--- src/rtl/bcd_pkg.sv ---
// Shared 7-segment glyph constants and the BCD-to-segment lookup used by the
// display scanner. All constants are active-high in the order {g,f,e,d,c,b,a}.
package bcd_pkg;

    localparam logic [6:0] SEG_0    = 7'b0111111;
    localparam logic [6:0] SEG_1    = 7'b0000110;
    localparam logic [6:0] SEG_2    = 7'b1011011;
    localparam logic [6:0] SEG_3    = 7'b1001111;
    localparam logic [6:0] SEG_4    = 7'b1100110;
    localparam logic [6:0] SEG_5    = 7'b1101101;
    localparam logic [6:0] SEG_6    = 7'b1111101;
    localparam logic [6:0] SEG_7    = 7'b0000111;
    localparam logic [6:0] SEG_8    = 7'b1111111;
    localparam logic [6:0] SEG_9    = 7'b1101111;
    localparam logic [6:0] SEG_DASH = 7'b1000000;
    localparam logic [6:0] SEG_OFF  = 7'b0000000;

    // Codes 10-15 are not BCD; they render as a dash so a broken counter is visible.
    function automatic logic [6:0] bcd_to_seg(input logic [3:0] bcd);
        case (bcd)
            4'd0:    return SEG_0;
            4'd1:    return SEG_1;
            4'd2:    return SEG_2;
            4'd3:    return SEG_3;
            4'd4:    return SEG_4;
            4'd5:    return SEG_5;
            4'd6:    return SEG_6;
            4'd7:    return SEG_7;
            4'd8:    return SEG_8;
            4'd9:    return SEG_9;
            default: return SEG_DASH;
        endcase
    endfunction

endpackage

--- src/rtl/bcd_seg_decoder.sv ---
// Purely combinational BCD to active-high 7-segment decoder.
module bcd_seg_decoder
    import bcd_pkg::*;
(
    input  logic [3:0] bcd_i,
    output logic [6:0] seg_o
);

    assign seg_o = bcd_to_seg(bcd_i);

endmodule

--- src/rtl/bcd_display_scan.sv ---
// Time-multiplexed 7-segment scanner for a chain of BCD digits. A shadow copy of
// the digits is taken once per frame so a digit never changes while lit; each
// digit slot starts with one dark guard cycle to avoid ghosting between digits.
module bcd_display_scan
    import bcd_pkg::*;
#(
    parameter int NUM_DIGITS     = 4,
    parameter int PRESCALE       = 1000,
    parameter bit SEG_ACTIVE_LOW = 1'b1,
    parameter bit DIG_ACTIVE_LOW = 1'b1
) (
    input  logic                    clk,
    input  logic                    rst_n,
    input  logic                    en,
    input  logic [4*NUM_DIGITS-1:0] digits_in,
    input  logic [NUM_DIGITS-1:0]   dp_in,
    input  logic                    blank_lz,
    output logic [6:0]              seg_out,
    output logic                    dp_out,
    output logic [NUM_DIGITS-1:0]   dig_sel,
    output logic                    frame_start
);

    localparam int PCNT_W = $clog2(PRESCALE);
    localparam int IDX_W  = (NUM_DIGITS > 1) ? $clog2(NUM_DIGITS) : 1;

    localparam logic [PCNT_W-1:0]     PCNT_LAST = PCNT_W'(PRESCALE - 1);
    localparam logic [IDX_W-1:0]      IDX_LAST  = IDX_W'(NUM_DIGITS - 1);
    localparam logic [6:0]            SEG_DARK  = {7{SEG_ACTIVE_LOW}};
    localparam logic                  DP_DARK   = SEG_ACTIVE_LOW;
    localparam logic [NUM_DIGITS-1:0] DIG_DARK  = {NUM_DIGITS{DIG_ACTIVE_LOW}};

    logic [PCNT_W-1:0] pcnt_q, pcnt_d;
    logic [IDX_W-1:0]  idx_q, idx_d;
    logic              load_pending_q, load_pending_d;
    logic              tick, load;

    logic [NUM_DIGITS-1:0][3:0] dig_sh_q;
    logic [NUM_DIGITS-1:0]      dp_sh_q;
    logic                       blz_sh_q;

    logic [NUM_DIGITS-1:0] blank_vec;
    logic                  all_zero;
    logic [6:0]            dec_seg;
    logic                  lit;
    logic [6:0]            seg_act;
    logic                  dp_act;
    logic [NUM_DIGITS-1:0] dig_act;

    logic [6:0]            seg_q, seg_d;
    logic                  dp_q, dp_d;
    logic [NUM_DIGITS-1:0] dig_q, dig_d;
    logic                  frame_start_q;

    // Prescaler, slot index and snapshot-load control.
    always_comb begin
        // NOTE: every combinational output gets a default first so no path leaves it unassigned and infers a latch.
        pcnt_d         = pcnt_q;
        idx_d          = idx_q;
        load_pending_d = load_pending_q;
        tick           = en && (pcnt_q == PCNT_LAST);
        load           = en && (load_pending_q || (tick && idx_q == IDX_LAST));
        if (en) begin
            pcnt_d = tick ? '0 : pcnt_q + PCNT_W'(1);
        end
        if (tick) begin
            idx_d = (idx_q == IDX_LAST) ? '0 : idx_q + IDX_W'(1);
        end
        if (load) begin
            load_pending_d = 1'b0;
        end
    end

    // Leading-zero mask: walk down from the most significant digit while all are zero.
    always_comb begin
        // NOTE: blocking assignments here are intentional; all_zero accumulates down the loop within one evaluation.
        all_zero  = 1'b1;
        blank_vec = '0;
        for (int i = NUM_DIGITS - 1; i >= 0; i--) begin
            all_zero     = all_zero && (dig_sh_q[i] == 4'd0);
            blank_vec[i] = (i != 0) && blz_sh_q && all_zero;
        end
    end

    bcd_seg_decoder u_dec (
        .bcd_i (dig_sh_q[idx_q]),
        .seg_o (dec_seg)
    );

    // Glyph selection, guard-cycle darkening and output polarity.
    always_comb begin
        lit     = en && (pcnt_q != '0);
        seg_act = SEG_OFF;
        dp_act  = 1'b0;
        dig_act = '0;
        if (lit) begin
            seg_act        = blank_vec[idx_q] ? SEG_OFF : dec_seg;
            dp_act         = dp_sh_q[idx_q];
            dig_act[idx_q] = 1'b1;
        end
        seg_d = seg_act ^ {7{SEG_ACTIVE_LOW}};
        dp_d  = dp_act ^ SEG_ACTIVE_LOW;
        dig_d = dig_act ^ {NUM_DIGITS{DIG_ACTIVE_LOW}};
    end

    // State, shadow snapshot and registered outputs.
    always_ff @(posedge clk) begin
        // NOTE: sequential state uses non-blocking assignments so every register samples pre-edge values.
        if (!rst_n) begin
            pcnt_q         <= '0;
            idx_q          <= '0;
            load_pending_q <= 1'b1;
            // NOTE: the shadow bank is reset explicitly; it is tiny and a known value keeps the first frame defined.
            dig_sh_q       <= '0;
            dp_sh_q        <= '0;
            blz_sh_q       <= 1'b0;
            seg_q          <= SEG_DARK;
            dp_q           <= DP_DARK;
            dig_q          <= DIG_DARK;
            frame_start_q  <= 1'b0;
        end else begin
            pcnt_q         <= pcnt_d;
            idx_q          <= idx_d;
            load_pending_q <= load_pending_d;
            if (load) begin
                dig_sh_q <= digits_in;
                dp_sh_q  <= dp_in;
                blz_sh_q <= blank_lz;
            end
            seg_q         <= seg_d;
            dp_q          <= dp_d;
            dig_q         <= dig_d;
            frame_start_q <= load;
        end
    end

    assign seg_out     = seg_q;
    assign dp_out      = dp_q;
    assign dig_sel     = dig_q;
    assign frame_start = frame_start_q;

endmodule

--- config.mk ---
export PLATFORM = asap7
export DESIGN_NAME = bcd_display_scan
export DESIGN_NICKNAME = d
export VERILOG_FILES = /design/src/rtl/bcd_pkg.sv /design/src/rtl/bcd_seg_decoder.sv /design/src/rtl/bcd_display_scan.sv
export SDC_FILE = /design/constraint.sdc
export NUM_CORES = 1
export LEC_CHECK = 0
export ABC_AREA = 1
export BUFFER_PORTS_ARGS = -buffer_cell BUFx2_ASAP7_75t_R
export CAP_MARGIN = 20
export CORE_MARGIN = 2.5
export CORE_UTILIZATION = 40
export CORNER = BC
export CTS_CLUSTER_DIAMETER = 25
export DETAILED_ROUTE_END_ITERATION = 8
export PLACE_DENSITY = 0.7
export SYNTH_ARGS = -nofsm -noshare
export SYNTH_HDL_FRONTEND = slang
export SYNTH_SLANG_ARGS = --single-unit
--- constraint.sdc ---
# times in ps, capacitances in fF
create_clock -name clk -period 230 [get_ports clk]
set_input_delay 23 -clock clk [delete_from_list [all_inputs] [get_ports clk]]
set_output_delay 23 -clock clk [all_outputs]
set_load 5 [all_outputs]
==> flow_summary_export.csv, run 1 <==
group,metric,value,unit
route,num_vias,2573,
route,drc,0,
timing,fin_skew,3.955,ps
synth,synth_nets,341,
cts,clkLatencyLatePin,41,ps
synth,syn_avg_cell_area,0.1254,um^2
synth,ys_ff_latch,47,
layout,n_antenna_cell,0,
setup_path,worstPathMaxFanout,21,
pwr,leakage,26.37,nW
setup_path,end_kind,"flip-flop",
cts,clk_pin_slew,31,ps
die,coreArea,96.05,um^2
synth,synth_warnings,1,
timing,final.min_clock_period,204.0,ps
hold_path,worstHoldStart,"digits_in[6]",
cts,ctsResizeCount,0,
setup_path,reg2reg_slack,26,ps
die,design.die.area,224.0,um^2
placed_design,place_congestion,0.5250,
pwr,ir_worst_vdd,0.003535,V
placed_design,hpwl,547.8,um
cts,cts.htree.levels,2,
timing,hold_slack,0.8155,ps
cts,cts_hold_buf,21,
route,dr.pass1.iters,2,
pwr,p_per_area,13890,mW/mm^2
hold_path,hp-class,"input pin to flip-flop",
synth,synth_cell_types,27,
grt,grt_pass1_wl,1.143,mm
synth,post-synth-top-count-cell,"INVx1",
cts,cts_tree,"built",
cts,postCtsSetupBuffers,0,
die,start_util,41.38,%
setup_path,required,262,ps
die,rows,36,
cts,clockBufferDepth,2,
setup_path,cp-start-kind,"flip-flop",
route,ant_nets,0,
grt,grt_max_degree,30,
setup_path,crit_arrival,236,ps
route,drt_wl_total,680,um
synth,synth.area.top_cells,"DFFHQNx1, OAI21x1, NOR2x1",
layout,area.growth.synth_to_final,15.48,%
synth,yosysSeqAreaShare,34.48,%
setup_path,worstReg2RegStart,"pcnt_q[5]",
route,drtIter0Drc,40,
cts,cts_buffers,5,
synth,synthTopCellsByCount,"INVx1, NOR2x1, DFFHQNx1",
route,viasPerCell,5.680,
timing,rsz0062_at_grt,"false",
timing,finalCritPeriodShare,88.70,%
flow_run,cap_violations,0,
die,dieWidth,14.97,um
timing,finalSetupViolations,0,
grt,track_usage,3.808,%
die,die_y,14.97,um
setup_path,crit_start,"pcnt_q[5]",
placed_design,numPortBuffers,36,
grt,grt_pass1_vias,2496,
timing,worst_slew_pin_slew,87.70,ps
timing,max_freq,4.902,GHz
timing,maxSlewHeadroom,72.60,%
timing,fin_setup_tns,0,ps
layout,final_layout_size_suffix_gt1_share,30.45,%
setup_path,path_class,"flip-flop to flip-flop",
timing,drv_slew,0,
synth,synth_cells,317,
cts,clock-sinks,47,
grt,overflow,0,
cts,clock-root-buffer,"BUFx2",
outcome,outcome,"finished clean",
layout,fin_nets,404,
route,routedWlPerCell,1.501,um
die,io_pins,37,
synth,post-synth-top-area-cell,"DFFHQNx1",
synth,async_flop_share,0,%
synth,ys.flop_type,"DFFHQNx1",
layout,fillers,531,
synth,synth_top_area_share,34.48,%
layout,utilization,47.78,%
timing,hold_viol_final,0,
synth,syn_area,39.75,um^2
-- sequential cells by signal (all words and copies together), names as in the netlist --
signal,flops
dig_sh_q,16
frame_start,1
dp_out,1
idx_q,2
blz_sh_q,1
dp_sh_q,4
seg_out,7
dig_sel,4
pcnt_q,10
load_pending_q,1
-- critical path, stage by stage (launching register included) --
cell	delay [ps]
DFFHQNx1	55
NOR2x2	19
NAND2x1	16
NOR2x2	10
NAND2x2	14
OR2x2	50
AOI21x1	14
NOR2x1	10
-- cells by family (layout without fill, tap and decap cells) --
| family | after synthesis | in the layout | share of synthesized area [%] |
|---|---|---|---|
| and+or+nand+nor | 119 | 119 | 30.26 |
| AOI/OAI and AO/OA | 80 | 80 | 23.00 |
| buffers and inverters | 69 | 133 | 11.45 |
| DFF | 47 | 47 | 34.48 |
| xor gates and xnor gates | 2 | 2 | 0.8070 |
-- placed cells by master, fill, tap and decap left out --
cell type	count
NOR2x1	48
BUFx2	69
BUFx3	6
DFFHQNx1	47
NAND3x1	2
INVx1	50
OA21x2	2
AND2x2	8
OR2x2	2
NOR3x1	6
AOI21x1	29
BUFx6f	1
AND3x1	6
AO21x1	6
AND3x2	1
BUFx12	1
NAND2x1	27
OR4x1	1
AND4x1	1
XNOR2x2	1
OAI21x1	41
XOR2x2	1
INVx2	5
AO22x1	1
NAND2x2	7
OA211x2	1
INVx11	1
NOR2x2	10
-- area by class of cell --
type | instances | area, um^2 | area share (%)
multi-input combinational | 201 | 21.49 | 46.82
sequential | 47 | 13.71 | 29.86
clock buffer | 8 | 0.7436 | 1.620
timing repair buffer | 69 | 5.190 | 11.31
inverter | 56 | 2.668 | 5.813
tap | 72 | 2.100 | 4.574
-- metrics by stage --
| step | total power, mW | worst slack (ps) | instance area [um^2] | instances |
|---|---|---|---|---|
| finish | 0.6377 | 25.99 | 45.90 | 453 |
| global route | 0.6587 | 17.81 | 45.90 | 453 |
| CTS | 0.6412 | 26.42 | 45.53 | 448 |
| detailed placement | 0.4740 | 28.40 | 43.26 | 419 |
| global placement | 0.4726 | 31.46 | 43.26 | 419 |
| floorplan | 0.4526 | 53.65 | 39.75 | 317 |
-- per-layer routing --
layer | track usage [%] | wire, um
M2 | 7.800 | 267
M3 | 7.852 | 346
M7 | 0 | 0
M5 | 1.394 | 29
M4 | 1.387 | 37
M6 | 0 | 0
-- final timing paths --
check	endpoint	depth (start not counted)
setup / recovery	dig_sh_q[15]	7
hold / removal	dig_sh_q[6]	4
setup reg to reg	dig_sh_q[15]	7
hold reg to reg	load_pending_q	2
-- where the power goes --
| part | total (mW) | switching [mW] | internal (mW) |
|---|---|---|---|
| clock | 0.167 | 0.0968 | 0.0701 |
| combinational | 0.134 | 0.0787 | 0.0549 |
| sequential | 0.337 | 0.0116 | 0.326 |
| total | 0.638 | 0.187 | 0.451 |
No activity file was read; power rests on OpenSTA's default activity.
==> run 2: changes to the inputs <==
--- a/config.mk
+++ b/config.mk
@@ -5,15 +5,14 @@
 export SDC_FILE = /design/constraint.sdc
 export NUM_CORES = 1
 export LEC_CHECK = 0
-export ABC_AREA = 1
 export BUFFER_PORTS_ARGS = -buffer_cell BUFx2_ASAP7_75t_R
 export CAP_MARGIN = 20
 export CORE_MARGIN = 2.5
-export CORE_UTILIZATION = 40
+export CORE_UTILIZATION = 57
 export CORNER = BC
 export CTS_CLUSTER_DIAMETER = 25
 export DETAILED_ROUTE_END_ITERATION = 8
-export PLACE_DENSITY = 0.7
+export PLACE_DENSITY = 0.91
 export SYNTH_ARGS = -nofsm -noshare
 export SYNTH_HDL_FRONTEND = slang
 export SYNTH_SLANG_ARGS = --single-unit
==> flow_summary_export.csv, run 2 <==
group,metric,value,unit
setup_path,crit_arrival,250,ps
layout,final_common_cell,"DFFHQNx1",
setup_path,path_class,"flip-flop to flip-flop",
route,dr.pass1.iters,4,
pwr,ir_worst_vdd,0.004073,V
setup_path,worstPathBufferInverterCount,0,
setup_path,required,263,ps
pwr,leakage,24.17,nW
synth,synth_cell_types,32,
hold_path,hp-class,"input pin to flip-flop",
grt,track_usage,4.725,%
die,dieWidth,12.73,um
layout,top_register,"dig_sh_q",
setup_path,crit_family,"simple AND/OR/NAND/NOR gates",
timing,fin_setup_tns,0,ps
route,drt_wl_total,626,um
hold_path,min_to,"load_pending_q",
die,io_pins,37,
synth,syn_avg_cell_area,0.1326,um^2
grt,grt_max_degree,31,
timing,fin_skew,4.608,ps
cts,clock-sinks,47,
setup_path,end_kind,"flip-flop",
outcome,outcome,"finished clean",
route,drtIter0Drc,99,
placed_design,hpwl,466.8,um
timing,maxSlewHeadroom,75.70,%
setup_path,critPathMaxStageDelay,48,ps
setup_path,cp_slowest_cell,"DFFHQNx1",
route,num_vias,2341,
die,die_y,12.73,um
layout,fin_nets,319,
synth,post-synth-top-count-cell,"DFFHQNx1",
setup_path,timing.rr.end,"dig_sh_q[4]",
synth,synth_top_area_share,40.21,%
setup_path,worstReg2RegStart,"pcnt_q[8]",
synth,async_flop_share,0,%
synth,synth_warnings,1,
timing,rsz0062_at_grt,"false",
cts,cts_tree,"built",
layout,largest_reg_flops,16,
setup_path,r2r_cells,5,
cts,cts_buffers,5,
cts,ctsResizeCount,0,
grt,overflow,0,
synth,synthTopCellsByCount,"DFFHQNx1, INVx1, AO21x1",
synth,post-synth-top-area-cell,"DFFHQNx1",
grt,grt_pass1_wl,1.020,mm
synth,ys_ff_latch,47,
die,coreArea,55.90,um^2
die,design.die.area,162.1,um^2
cts,clock-root-buffer,"BUFx2",
pwr,p_per_area,17010,mW/mm^2
timing,max_freq,4.590,GHz
timing,drv_slew,0,
layout,utilization,69.64,%
setup_path,cp-start-kind,"flip-flop",
cts,postCtsSetupBuffers,0,
hold_path,hold_depth,3,
route,dr_wl_m4,84,um
cts,cts.htree.levels,2,
timing,finalCritPeriodShare,94.72,%
synth,syn_area,34.09,um^2
route,wl_m2,257,um
hold_path,worstHoldStart,"en",
cts,clkLatencyLatePin,42,ps
route,ant_nets,0,
placed_design,numPortBuffers,36,
layout,n_antenna_cell,0,
timing,final.min_clock_period,217.9,ps
timing,hold_viol_final,0,
route,routedWlPerCell,1.789,um
layout,area.growth.synth_to_final,14.20,%
timing,finalSetupViolations,0,
cts,clockBufferDepth,2,
route,viasPerCell,6.689,
grt,grt_pass1_vias,2136,
layout,fillers,270,
flow_run,cap_violations,0,
timing,worst_slew_pin_slew,77.76,ps
synth,synth.area.top_cells,"DFFHQNx1, AO21x1, OA211x2",
setup_path,reg2reg_slack,12,ps
route,dr_wl_m3,265,um
die,rows,27,
cts,clk_pin_slew,32,ps
synth,yosysSeqAreaShare,40.21,%
layout,final_layout_size_suffix_gt1_share,39.53,%
setup_path,path_cells,"OR4x1 > OR3x2 > OR4x2 > NAND2x2 > OA211x2",
die,start_util,60.98,%
synth,synth_nets,281,
setup_path,worstPathMaxFanout,22,
route,drc,0,
layout,most-common-layout-cells,"DFFHQNx1, BUFx2, INVx1",
synth,synth_cells,257,
placed_design,place_congestion,0.5684,
synth,ys.flop_type,"DFFHQNx1",
==> run 2: changes by cell type after synthesis, moves of 8 or more <==
cell	delta
NAND2x1	-11
INVx1	-14
AOI21x1	-29
OA211x2	+24
AO21x1	+28
OR3x1	+8
NOR2x1	-45
OAI21x1	-34
NOR2x2	-10
==> run 2: worst reg2reg max path, delay by kind of cell, from the launching register on <==
family	cells	stage delay [ps]
DFF	1	48
AOI/OAI and AO/OA	1	33
and+or+nand+nor	4	128
==> run 2: metal layers <==
metal / vias to the layer above / global-route usage, % / part of all wire [%]
M1: 969 / - / -
M4: 13 / 2.625 / 13
M6: 0 / 0 / 0
M7: - / 0 / 0
M5: 0 / 1.462 / 3.0
M2: 1211 / 10.90 / 41
M3: 148 / 8.172 / 42
==> run 2: logic make-up (layout without fill, tap and decap cells) <==
logic type	Yosys count	in the layout	share of synthesized area, %
AND/OR/NAND/NOR	67	67	18.09
buffers and inverters	52	91	8.725
AO/OA/AOI/OAI	87	87	31.09
XOR/XNOR	4	4	1.882
flip-flops	47	47	40.21
==> run 2: per-stage QoR <==
step                      instances  setup slack, ps  area, um^2  power (mW)  hold slack, ps
after global placement          341            18.45       37.79      0.4522           34.52
after global routing            350            7.904       38.93      0.6795         0.04079
after CTS                       350            15.62       38.93      0.6622          0.3973
final                           350            12.14       38.93      0.6623           1.284
after detailed placement        341            15.53       37.79      0.4537           35.19
after floorplan                 257            18.74       34.09      0.4354           19.31
==> run 2: worst max path at each step <==
stage	depth (start not counted)	from	slack, ps	end
after global placement	6	pcnt_q[8]	18	dig_sh_q[0]
after detailed placement	6	pcnt_q[8]	16	dig_sh_q[0]
after CTS	5	pcnt_q[8]	16	dig_sh_q[7]
after global routing	5	pcnt_q[8]	8	dig_sh_q[0]
final	5	pcnt_q[8]	12	dig_sh_q[4]
after floorplan	6	pcnt_q[7]	19	dig_sh_q[1]
==> run 2: cell type report <==
class	count	area, um^2	area share [%]
well taps	54	1.575	4.045
inverters	37	1.633	4.195
clock buffers	8	1.064	2.734
repair buffers	46	3.543	9.101
flip-flops and latches	47	13.71	35.21
multi-input cells	158	17.41	44.72
==> run 2: timing repair <==
| item | CTS | global route |
|---|---|---|
| hold buffers | 1 | 0 |
| setup endpoints to repair | 0 | 0 |
| hold endpoints to repair | 1 | 0 |
==> run 2: power by group <==
part	switching (mW)	total [mW]	internal [mW]
registers	0.0128	0.339	0.326
logic	0.0501	0.104	0.0538
clock network	0.101	0.219	0.118
total	0.164	0.662	0.498
==> run 3: changes to the inputs <==
--- a/config.mk
+++ b/config.mk
@@ -8,11 +8,11 @@
 export BUFFER_PORTS_ARGS = -buffer_cell BUFx2_ASAP7_75t_R
 export CAP_MARGIN = 20
 export CORE_MARGIN = 2.5
-export CORE_UTILIZATION = 57
+export CORE_UTILIZATION = 52
 export CORNER = BC
-export CTS_CLUSTER_DIAMETER = 25
+export CTS_CLUSTER_SIZE = 20
 export DETAILED_ROUTE_END_ITERATION = 8
-export PLACE_DENSITY = 0.91
+export PLACE_DENSITY = 0.88
 export SYNTH_ARGS = -nofsm -noshare
 export SYNTH_HDL_FRONTEND = slang
 export SYNTH_SLANG_ARGS = --single-unit
==> constraint.sdc (replaced) <==
# times in ps, capacitances in fF
create_clock -name clk -period 180 [get_ports clk]
set_input_delay 18 -clock clk [delete_from_list [all_inputs] [get_ports clk]]
set_output_delay 18 -clock clk [all_outputs]
set_load 5 [all_outputs]
==> flow_summary_export.csv, run 3 (same netlist as run 2, synthesis figures left out) <==
group,metric,value,unit
setup_path,critPathMaxStageDelay,42,ps
die,start_util,54.11,%
layout,final_layout_size_suffix_gt1_share,45.87,%
layout,n_antenna_cell,0,
pwr,power_frac_clock,23.6,%
die,io_pins,37,
setup_path,worstReg2RegStart,"pcnt_q[5]",
outcome,violations,"setup timing",
route,drt_wl_total,671,um
flow_run,cap_violations,0,
pwr,leakage,28.54,nW
timing,finalSetupViolations,22,
route,routedWlPerCell,1.743,um
route,viasPerCell,6.343,
placed_design,hpwl,524.9,um
pwr,ir_worst_vdd,0.004711,V
layout,final_common_cell,"DFFHQNx1",
grt,grt_pass1_wl,1.040,mm
cts,clockBufferDepth,2,
cts,cts.htree.levels,2,
timing,fin_ws,-22.09,ps
hold_path,hp-class,"input pin to flip-flop",
setup_path,worstPathMaxFanout,13,
layout,largest_reg_flops,16,
route,drc,0,
die,coreArea,63.00,um^2
setup_path,required,222,ps
placed_design,numPortBuffers,36,
timing,max_freq,4.948,GHz
hold_path,worstHoldStart,"en",
cts,clkLatencyLatePin,42,ps
setup_path,worstPathBufferInverterCount,1,
layout,top_register,"dig_sh_q",
route,drtIter0Drc,92,
cts,cts_tree,"built",
route,num_vias,2442,
grt,overflow,0,
setup_path,crit_start,"pcnt_q[5]",
pwr,power.total,761.6,uW
die,rows,29,
cts,clk_pin_slew,30,ps
setup_path,path_class,"flip-flop to flip-flop",
pwr,switching_share,27.93,%
pwr,p_int,548.9,uW
setup_path,crit_arrival,244,ps
die,die_y,13.10,um
pwr,p_comb_share,19.7,%
placed_design,place_congestion,0.5761,
timing,worst_slew_pin_slew,61.84,ps
setup_path,cp_slowest_cell,"DFFHQNx1",
outcome,outcome,"finished with violations",
timing,fin_skew,3.808,ps
timing,final.min_clock_period,202.1,ps
timing,hold_slack,6.519,ps
setup_path,crit_family,"simple AND/OR/NAND/NOR gates",
cts,clock-root-buffer,"BUFx2",
layout,area.growth.synth_to_final,22.88,%
die,dieWidth,13.10,um
cts,cts_buffers,5,
grt,grt_pass1_vias,2223,
setup_path,end_kind,"flip-flop",
die,design.die.area,171.5,um^2
timing,finalCritPeriodShare,112.3,%
cts,clock-sinks,47,
pwr,p_per_area,18180,mW/mm^2
layout,most-common-layout-cells,"DFFHQNx1, BUFx2, INVx1",
pwr,p_sw,212.7,uW
route,dr.pass1.iters,2,
layout,fin_nets,350,
timing,rsz0062_at_grt,"true",
timing,hold_viol_final,0,
timing,maxSlewHeadroom,80.67,%
route,ant_nets,0,
grt,grt_max_degree,31,
grt,track_usage,4.737,%
pwr,sequentialPowerShare,56.7,%
setup_path,cp-start-kind,"flip-flop",
timing,drv_slew,0,
setup_path,path_cells,"OR4x1 > OR3x2 > OR4x2 > BUFx6f > AO21x1 > OA211x2",
## run 3: changes by cell type in the layout (fill, tap and decap cells not counted), sizes merged
cell / previous run / this run
BUF: 54 / 83
INV: 37 / 39
## run 3: worst register-to-register path, stage by stage, from the launching register on
cell and delay (ps):
DFFHQNx1 42, OR4x1 31, OR3x2 27, OR4x2 40
BUFx6f 20, AO21x1 18, OA211x2 25
## run 3: layout make-up
type,instances,area [um^2]
fillers,295,21.11
multi-input cells,158,17.54
flip-flops and latches,47,13.71
repair buffers,77,6.707
well taps,58,1.691
inverters,37,1.662
clock buffers,6,0.4374
clock inverters,2,0.1458
## run 3: power by group through the flow
stage / sequential [mW] / combinational (mW) / clock [mW]
after floorplan: 0.446 / 0.112 / 0
after global placement: 0.446 / 0.144 / 0
after detailed placement: 0.447 / 0.146 / 0
after CTS: 0.432 / 0.148 / 0.182
after global routing: 0.433 / 0.156 / 0.193
final: 0.432 / 0.150 / 0.180
## run 3: timing repair
action | 4_1_cts | 5_1_grt
gates cloned | 0 | 0
pin swaps | 2 | 5
hold buffers | 2 | 0
endpoints found under the setup margin | 26 | 28
gates resized for setup | 3 | 4
setup buffers | 0 | 6
endpoints found under the hold margin | 2 | 0
## run 3: per-stage QoR
| stage | cells | setup TNS [ps] | setup slack [ps] | utilization [%] | cell area, um^2 |
|---|---|---|---|---|---|
| final | 385 | -445.2 | -22.09 | 66.49 | 41.89 |
| after global routing | 385 | -535.5 | -25.71 | 66.49 | 41.89 |
| after floorplan | 257 | -606.9 | -29.25 | - | 34.28 |
| after detailed placement | 369 | -476.4 | -23.22 | 64.18 | 40.43 |
| after CTS | 379 | -405.5 | -20.01 | 65.45 | 41.23 |
| after global placement | 369 | -420.1 | -19.94 | 64.18 | 40.43 |
## run 3: path summary, 6_finish.rpt
| check | endpoint | slack, ps | cells after the start |
|---|---|---|---|
| min reg2reg | load_pending_q | 38 | 1 |
| min | load_pending_q | 7 | 4 |
| max | dp_sh_q[1] | -22 | 6 |
| max reg2reg | dp_sh_q[1] | -22 | 6 |
## run 3: metal layers
| layer | vias up | global-route usage, % | wire, um | part of all wire (%) |
|---|---|---|---|---|
| M2 | 1270 | 9.544 | 249 | 37 |
| M7 | - | 0 | 0 | 0 |
| M6 | 0 | 0 | 0 | 0 |
| M4 | 20 | 2.171 | 72 | 11 |
| M5 | 0 | 2.117 | 30 | 4.5 |
| M3 | 121 | 9.296 | 319 | 48 |
| M1 | 1031 | - | - | - |
